**config.mk**
```make
export PLATFORM = asap7
export DESIGN_NAME = rf_wb_arbiter
export DESIGN_NICKNAME = d
export VERILOG_FILES = /design/src/rtl/rf_wb_arbiter.sv
export SDC_FILE = /design/constraint.sdc
export NUM_CORES = 1
export LEC_CHECK = 0
export ABC_AREA = 1
export BUFFER_PORTS_ARGS = -buffer_cell BUFx2_ASAP7_75t_R
export CAP_MARGIN = 20
export CORE_MARGIN = 3
export CORE_UTILIZATION = 50
export CORNER = BC
export CTS_BUF_LIST = BUFx8_ASAP7_75t_R
export CTS_CLUSTER_DIAMETER = 10
export DETAILED_ROUTE_END_ITERATION = 6
export PLACE_DENSITY_LB_ADDON = 0.08
export SYNTH_ARGS = -nofsm -noshare
export SYNTH_HDL_FRONTEND = slang
export SYNTH_SLANG_ARGS = --single-unit
export TNS_END_PERCENT = 5
```
**constraint.sdc**
```tcl
# times in ps, capacitances in fF
create_clock -name clk -period 540 [get_ports clk]
set_clock_uncertainty 15 [all_clocks]
set_input_delay 81 -clock clk [delete_from_list [all_inputs] [get_ports clk]]
set_output_delay 81 -clock clk [all_outputs]
set_load 5 [all_outputs]
```
**src/rtl/rf_wb_arbiter.sv**
```systemverilog
// rf_wb_arbiter: shares the single register-file write port between the in-order
// pipeline writeback and out-of-band MDU (mul/div) results.
//
// MDU results that cannot write immediately are buffered in a small FIFO and
// drained on cycles the pipeline does not write. Buffered entries that a younger
// pipeline write makes stale are marked cancelled and retire without writing.
//
// Optional feature macro: WB_STARVE_GUARD_EN. When defined, a starvation counter
// forces a one-cycle registered wb_stall so the FIFO head can drain. When
// undefined, wb_stall is tied low.
//
// Parameters:
//   DEPTH        - MDU result FIFO entries (power of two, >= 2)
//   STARVE_LIMIT - pipeline-won cycles with a non-empty FIFO before a forced drain
// Ports:
//   clk, rst                   - clock, asynchronous active-high reset
//   wb_we, wb_wr, wb_wD        - pipeline writeback request
//   mdu_valid, mdu_wr, mdu_wD  - MDU result, accepted when mdu_ready is high
//   mdu_ready                  - FIFO not full (registered state only)
//   wb_stall                   - registered; pipeline holds its WB stage
//   rf_we, rf_wr, rf_wD        - register-file write port (combinational)
//   pend_cnt                   - occupied FIFO entries, cancelled ones included
module rf_wb_arbiter #(
  parameter int unsigned DEPTH        = 2,
  parameter int unsigned STARVE_LIMIT = 4
) (
  input  logic                       clk,
  input  logic                       rst,
  input  logic                       wb_we,
  input  logic [4:0]                 wb_wr,
  input  logic [31:0]                wb_wD,
  input  logic                       mdu_valid,
  input  logic [4:0]                 mdu_wr,
  input  logic [31:0]                mdu_wD,
  output logic                       mdu_ready,
  output logic                       wb_stall,
  output logic                       rf_we,
  output logic [4:0]                 rf_wr,
  output logic [31:0]                rf_wD,
  output logic [$clog2(DEPTH+1)-1:0] pend_cnt
);

  localparam int unsigned PW = $clog2(DEPTH);
  localparam int unsigned CW = $clog2(DEPTH + 1);

  if (DEPTH < 2 || (DEPTH & (DEPTH - 1)) != 0 || STARVE_LIMIT < 1) begin : g_bad_params
    $error("rf_wb_arbiter: DEPTH must be a power of two >= 2 and STARVE_LIMIT >= 1");
  end

  logic [PW-1:0]    rd_ptr_q, wr_ptr_q;
  logic [CW-1:0]    cnt_q, cnt_d;
  logic [4:0]       ent_wr_q [DEPTH];
  logic [31:0]      ent_wd_q [DEPTH];
  logic [DEPTH-1:0] ent_cancel_q, ent_cancel_d;

  logic empty, full, pw, pop, bypass, push;

  assign empty     = (cnt_q == '0);
  assign full      = (cnt_q == CW'(DEPTH));
  // Ready looks only at the registered count, so a full FIFO refuses even while popping.
  assign mdu_ready = !rst && !full;
  assign pw        = wb_we && (wb_wr != 5'd0) && !wb_stall;
  assign pend_cnt  = cnt_q;

  // Write-port arbitration: stall-drain > pipeline > FIFO head > MDU bypass.
  always_comb begin
    rf_we  = 1'b0;
    rf_wr  = 5'd0;
    rf_wD  = 32'd0;
    pop    = 1'b0;
    bypass = 1'b0;
    if (!rst) begin
      if (wb_stall) begin
        pop = !empty;
      end else if (pw) begin
        rf_we = 1'b1;
        rf_wr = wb_wr;
        rf_wD = wb_wD;
      end else if (!empty) begin
        pop = 1'b1;
      end else if (mdu_valid) begin
        // A bypassed result to x0 is accepted and dropped without a write.
        bypass = 1'b1;
        if (mdu_wr != 5'd0) begin
          rf_we = 1'b1;
          rf_wr = mdu_wr;
          rf_wD = mdu_wD;
        end
      end
      if (pop && !ent_cancel_q[rd_ptr_q]) begin
        rf_we = 1'b1;
        rf_wr = ent_wr_q[rd_ptr_q];
        rf_wD = ent_wd_q[rd_ptr_q];
      end
    end
  end

  // A same-cycle result to the register the pipeline is writing is older, hence dead.
  assign push = mdu_valid && mdu_ready && !bypass && (mdu_wr != 5'd0) &&
                !(pw && (mdu_wr == wb_wr));

  always_comb begin
    ent_cancel_d = ent_cancel_q;
    for (int i = 0; i < DEPTH; i++) begin
      if (pw && (ent_wr_q[i] == wb_wr)) begin
        ent_cancel_d[i] = 1'b1;
      end
    end
    if (push) begin
      ent_cancel_d[wr_ptr_q] = 1'b0;
    end
  end

  assign cnt_d = cnt_q + CW'(push) - CW'(pop);

  always_ff @(posedge clk or posedge rst) begin
    if (rst) begin
      rd_ptr_q     <= '0;
      wr_ptr_q     <= '0;
      cnt_q        <= '0;
      ent_cancel_q <= '0;
      for (int i = 0; i < DEPTH; i++) begin
        ent_wr_q[i] <= 5'd0;
        ent_wd_q[i] <= 32'd0;
      end
    end else begin
      cnt_q        <= cnt_d;
      ent_cancel_q <= ent_cancel_d;
      if (push) begin
        ent_wr_q[wr_ptr_q] <= mdu_wr;
        ent_wd_q[wr_ptr_q] <= mdu_wD;
        wr_ptr_q           <= wr_ptr_q + PW'(1);
      end
      if (pop) begin
        rd_ptr_q <= rd_ptr_q + PW'(1);
      end
    end
  end

`ifdef WB_STARVE_GUARD_EN
  localparam int unsigned SW = $clog2(STARVE_LIMIT + 1);

  logic [SW-1:0] starve_q;
  logic          stall_q;

  // Counts consecutive pipeline-won cycles with work pending; on hitting the limit
  // the next cycle is a one-shot stall that lets the head drain.
  always_ff @(posedge clk or posedge rst) begin
    if (rst) begin
      starve_q <= '0;
      stall_q  <= 1'b0;
    end else begin
      stall_q <= 1'b0;
      if (pw && !empty) begin
        if (starve_q == SW'(STARVE_LIMIT - 1)) begin
          stall_q  <= 1'b1;
          starve_q <= '0;
        end else begin
          starve_q <= starve_q + SW'(1);
        end
      end else begin
        starve_q <= '0;
      end
    end
  end

  assign wb_stall = stall_q;
`else
  assign wb_stall = 1'b0;
`endif

endmodule

```
Word level (Yosys, flattened, before mapping)
Cells that the tools add are included.

Register bits: 80. Latch bits: 0. Memory bits (writable): 0. Bits in read-only memories: 0. Input bits: 78. Output and inout bits: 42. Word-level logic and storage cells: 91. Memories: 0.

Add/sub/neg operators: 4. Multiply operators: 0. Div/mod/pow operators: 0. Order comparisons: 6. Equality and inequality tests: 4. Shifts and indexed selects: 0. Muxes and demuxes: 45. Bitwise gates (word level): 4. Reductions and logical operators: 20.

Operator list (count): $mux 32 (10); $bwmux 64 (1); $mux 5 (10); $demux 32 s1 (1); $mux 1 (19); $eq 5x5->1 (3); $logic_and 1x1->1 (12); $bwmux 10 (1); $reduce_bool 5->1 (2); $demux 5 s1 (1); $logic_not 1->1 (5); $ge 2x2->1 const B (2); $lt 1x2->1 const B (2); $not 1->2 (2); $add 1x1->1 const B (2); $add 2x1->2 (1); $and 2x2->2 (1); $eq 2x2->1 const B (1); $logic_not 2->1 (1); $lt 2x1->1 const B (1); $mux 2 (1); $not 2->2 (1); $sub 2x1->2 (1); $demux 1 s1 (1); $ge 1x1->1 const B (1).

Logic depth before layout (Yosys ltp)
Depth in word-level cells: 10. Gate-level depth with buffers: 12. Depth with buffers taken out: 10.

Worst setup path before layout
Ideal clock, no wire load.

Path kind: input-to-output. From: input port rst. To: output port rf_wD[26]. Arrival: 259.3 ps. Required time: 444.0 ps. Setup slack: 184.7 ps. Stages: 4. Path buffers: 2. Cell sequence: INVx1 BUFx2 BUFx2 OA21x2.

Cells in the longest elaborated chain, start to end: 1.

Ends and longest elaborated chain: from (decl) (RTL line 28) `input logic rst,`; $mux 32 (RTL line 72) `if (!rst) begin`; to (decl) (RTL line 39) `output logic [31:0] rf_wD,`.

No other way between the ends.

Worst setup path in the final report
From: input port wb_wr[4]. To: output port rf_wD[3].

Cells in the longest elaborated chain, start to end: 7. Elaborated cells on any way between the ends: 8. Those cells by class: 5 x mux; 3 x reduce/logical.

Ends and longest elaborated chain: from (decl) (RTL line 30) `input logic [4:0] wb_wr,`; $reduce_bool 5->1 * (RTL line 62) `assign pw = wb_we && (wb_wr != 5'd0) && !wb_stall;`; $logic_and 1x1->1 * (RTL line 62); $mux 1 (RTL line 75) `end else if (pw) begin`; $mux 1 (RTL line 72); $logic_and 1x1->1 (RTL line 90) `if (pop && !ent_cancel_q[rd_ptr_q]) begin`; $mux 32 * (RTL line 90); $mux 32 * (RTL line 72).

Every way passes the cells marked *; elsewhere a longest branch is shown, timed or not. The select of a mux whose other input is x is not followed.

==> tab_implementation.tex <==
\begin{tabular}{lr}
\hline
Metric & Value \\
\hline
\multicolumn{2}{l}{\textbf{Global route}} \\
\quad Wire length of the first global-routing pass & 2690 um \\
\quad Overall Global Routing Usage & 6.41\% \\
\quad Congestion Overflow GR & 0 \\
\quad Pin count of the biggest net entering global routing & 76 \\
\quad Vias in the first global route & 4978 \\
\multicolumn{2}{l}{\textbf{Placement}} \\
\quad Global placer's final weighted congestion & 0.516 \\
\quad Number of cells after detailed placement & 747 \\
\quad Count of input and output buffers & 118 \\
\quad Detailed placer's ending HPWL & 1240 um \\
\multicolumn{2}{l}{\textbf{Critical path}} \\
\quad Destination of the worst register-to-register timing path & ent\_wd\_q[24]\$\_DFFE\_PP0P\_ \\
\quad Crit-path max FO & 42 \\
\quad Worst endpoint required time & 444 ps \\
\quad Worst setup slack for register-to-register paths & 235 ps \\
\quad CP arrival & 306 ps \\
\quad Type of the setup path with the least slack & primary input to primary output \\
\quad Crit path capture type & primary output \\
\quad Startpoint of the worst register-to-register path & pend\_cnt[0]\$\_DFF\_PP0\_ \\
\quad Cells on worst reg2reg path & 9 \\
\quad CP startpoint kind & primary input \\
\multicolumn{2}{l}{\textbf{Timing}} \\
\quad Max-slew headroom at the worst pin & 44.7\% \\
\quad Transition time at the pin with the least slew margin & 177 ps \\
\quad FMAX & 2480 MHz \\
\quad Final Slew Violations & 0 \\
\quad RSZ-0062 raised after global routing & no \\
\quad Setup total negative slack & 0 ps \\
\quad Finish-stage setup viols & 0 \\
\quad Fin crit period & 402 ps \\
\quad Post-route fraction of the period consumed by the critical path & 74.5\% \\
\quad Final hold violation count & 0 \\
\multicolumn{2}{l}{\textbf{Drt}} \\
\quad Detailed-route wire length & 1750 um \\
\quad Via Count & 5223 \\
\quad Post-detailed-route count of antenna-violating nets & 0 \\
\quad Per-cell routed wire length & 2.29 um \\
\quad Length of the first detailed-routing pass in iterations & 4 \\
\quad M4 Routed Length & 216 um \\
\quad Post-DR vias/cell & 6.85 \\
\quad DRC Markers & 0 \\
\quad Routed M3 length & 782 um \\
\quad Post-route M2 wirelength & 617 um \\
\quad Count of routing violations after the opening detailed-route iteration & 120 \\
\multicolumn{2}{l}{\textbf{Logic synthesis}} \\
\quad Top cell type by total area after synthesis & DFFASRHQNx1\_ASAP7\_75t\_R \\
\quad Count of synthesis-stage warnings from yosys & 1 \\
\quad Main area contributors after synthesis & DFFASRHQNx1\_ASAP7\_75t\_R (41\%), NOR2x1\_ASAP7\_75t\_R (10\%), AO21x1\_ASAP7\_75t\_R (8.7\%), AOI211x1\_ASAP7\_75t\_R (8.7\%), AO22x1\_ASAP7\_75t\_R (6.5\%) \\
\quad Synthesized instance count & 492 \\
\quad Most common flop cell mapped by yosys & DFFASRHQNx1\_ASAP7\_75t\_R \\
\quad \#FFs+latches synth & 80 \\
\quad Summed instance area of the synthesized netlist & 74.3 sq um \\
\quad FFs w/ async S/R, synth & 100\% \\
\quad Sequential cell area fraction in the yosys report & 40.8\% \\
\quad Synthesized area per cell & 0.151 sq um \\
\quad Yosys cell types & 29 \\
\quad Post-synth top area share & 40.8\% \\
\multicolumn{2}{l}{\textbf{Clocking}} \\
\quad Clock-pin transition on the worst setup and hold timing paths & 12 ps \\
\quad Root Buffer & BUFx8\_ASAP7\_75t\_R \\
\quad Number of gates resized after CTS & 0 \\
\quad Setup Fix Bufs, Post-CTS & 0 \\
\quad Total CTS buffers & 9 \\
\quad Number of sinks on the clock net & 80 \\
\quad TritonCTS clock tree & built \\
\quad Deepest level of the CTS H-tree & 3 \\
\quad Post-CTS Hold Buffers & 0 \\
\quad Buffer levels on the longest clock path & 2 \\
\quad Source-to-sink clock delay at the later pin of the worst-skew pair & 41 ps \\
\multicolumn{2}{l}{\textbf{Finish}} \\
\quad Antenna cell count & 0 \\
\quad Fraction of layout cells with a size suffix above 1 & 36.4\% \\
\quad Leading cell type in the layout, fill and taps excluded & BUFx2\_ASAP7\_75t\_R \\
\quad Commonest cells after routing, fill and taps aside & BUFx2\_ASAP7\_75t\_R (118), NOR2x1\_ASAP7\_75t\_R (85), DFFASRHQNx1\_ASAP7\_75t\_R (80), TIEHIx1\_ASAP7\_75t\_R (80), AO21x1\_ASAP7\_75t\_R (74) \\
\quad Layout net count & 748 \\
\quad Final cell count without fillers & 763 \\
\quad Fillcell total & 773 \\
\quad Area growth syn-to-layout & 18.6\% \\
\multicolumn{2}{l}{\textbf{Pwr}} \\
\quad Internal Pwr Total & 0.812 mW \\
\quad Power Dens Cells & 14800 nW/um\^{}2 \\
\quad Switch share & 37.8\% \\
\quad Sw power & 0.494 mW \\
\quad Power share of the clock group & 14.5\% \\
\quad Static power due to leakage & 40.7 nW \\
\quad Flop pwr share & 36.6\% \\
\quad Peak supply drop & 3.53 mV \\
\quad Combinational Power Share & 48.9\% \\
\multicolumn{2}{l}{\textbf{Min path}} \\
\quad Hold-critical path depth & 3 \\
\quad Startpoint of the worst hold path & ent\_cancel\_q[0]\$\_DFF\_PP0\_ \\
\quad Worst min-delay path endpoint & ent\_cancel\_q[0]\$\_DFF\_PP0\_ \\
\quad Path class of the lowest-slack min-delay path & flop to flop \\
\multicolumn{2}{l}{\textbf{Floorplanning}} \\
\quad Horiz. Die Dim & 18.2 um \\
\quad Total Die Area & 331 sq um \\
\quad Core area & 144 sq um \\
\quad I/O Pins & 120 \\
\quad Starting density of the core & 51.5\% \\
\quad \# rows & 44 \\
\quad Height of the die & 18.2 um \\
\multicolumn{2}{l}{\textbf{Flow run}} \\
\quad Max-cap viol count & 0 \\
\multicolumn{2}{l}{\textbf{Outcome}} \\
\quad Outcome & completed \\
\hline
\end{tabular}
[registers in the layout, summed over array words and instances, names as in the netlist]
signal and flops:
ent_wr_q 10, rd_ptr_q 1, ent_cancel_q 2, pend_cnt 2
wr_ptr_q 1, ent_wd_q 64
[worst max-delay path by stage]
stage,from,to,slack [ps],cells after the start
2_1_floorplan,rst,rf_wD[26],185,4
3_3_place_gp,wb_wr[4],rf_wD[5],142,10
3_5_place_dp,wb_wr[4],rf_wD[19],137,10
4_1_cts,wb_wr[4],rf_wD[3],138,10
5_1_grt,wb_wr[4],rf_wD[19],125,10
6_report,wb_wr[4],rf_wD[3],138,10
[cell type report]
cell class                      instances  area [sq um]  share of cell area [%]
Multi-Input combinational cell        359          39.2                    44.5
Inverter                               12         0.554                   0.628
Tie cell                               81          3.54                    4.02
Tap cell                               88          2.57                    2.91
Clock buffer                           13          2.27                    2.58
Sequential cell                        80          30.3                    34.4
Clock inverter                          3         0.175                   0.198
Timing Repair Buffer                  127          9.51                    10.8
[cell families after synthesis]
| group | synth area share, % |
|---|---|
| AO/OA/AOI/OAI | 30.5 |
| other | 0.118 |
| XOR/XNOR | 4.10 |
| buffers and inverters | 6.33 |
| AND/OR/NAND/NOR | 18.2 |
| flip-flops | 40.8 |
[critical path, stage by stage]
cell and delay [ps]:
BUFx2_ASAP7_75t_R 17, NOR3x1_ASAP7_75t_R 15, AOI21x1_ASAP7_75t_R 13, BUFx3_ASAP7_75t_R 41, NOR2x1_ASAP7_75t_R 23, NAND2x1_ASAP7_75t_R 14
BUFx3_ASAP7_75t_R 32, AOI211x1_ASAP7_75t_R 16, OA21x2_ASAP7_75t_R 24, BUFx2_ASAP7_75t_R 19
[Yosys cell counts, types with 5 or more instances]
library cell and number:
AO22x1_ASAP7_75t_R 37, BUFx2_ASAP7_75t_R 24, BUFx12f_ASAP7_75t_R 6, NAND2x1_ASAP7_75t_R 7, XOR2x2_ASAP7_75t_R 19, AOI211x1_ASAP7_75t_R 37, BUFx3_ASAP7_75t_R 8, INVx1_ASAP7_75t_R 11
DFFASRHQNx1_ASAP7_75t_R 80, AO21x1_ASAP7_75t_R 74, OA21x2_ASAP7_75t_R 38, NOR2x1_ASAP7_75t_R 85, AND2x2_ASAP7_75t_R 38, AOI21x1_ASAP7_75t_R 5
[power groups by stage]
stage | clock network (mW) | registers [mW] | logic (mW)
after global placement | 0 | 0.482 | 0.637
after CTS | 0.191 | 0.479 | 0.643
after global routing | 0.198 | 0.485 | 0.670
final | 0.189 | 0.478 | 0.639
after floorplan | 0 | 0.475 | 0.568
after detailed placement | 0 | 0.483 | 0.640
[layer usage]
metal  up-vias  track usage [%]  share of wire [%]
M4          87             3.76                 12
M5           0             3.15                7.6
M2        2866             12.9                 35
M3         286             11.8                 45
M6           0                0                  0
M1        1984                -                  -
M7           -                0                  0
[stage by stage]
stage          instance area [sq um]  util, %  setup slack (ps)  power (mW)  hold slack (ps)
6_report                        88.2     61.1               138        1.31             32.0
5_1_grt                         88.2     61.1               125        1.35             34.7
4_1_cts                         88.2     61.1               138        1.31             32.6
3_5_place_dp                    85.7     59.4               137        1.12             32.2
3_3_place_gp                    85.7     59.4               142        1.12             31.9
2_1_floorplan                   77.8        -               185        1.04             30.2
Note: power is estimated with default switching activity, not from simulation.
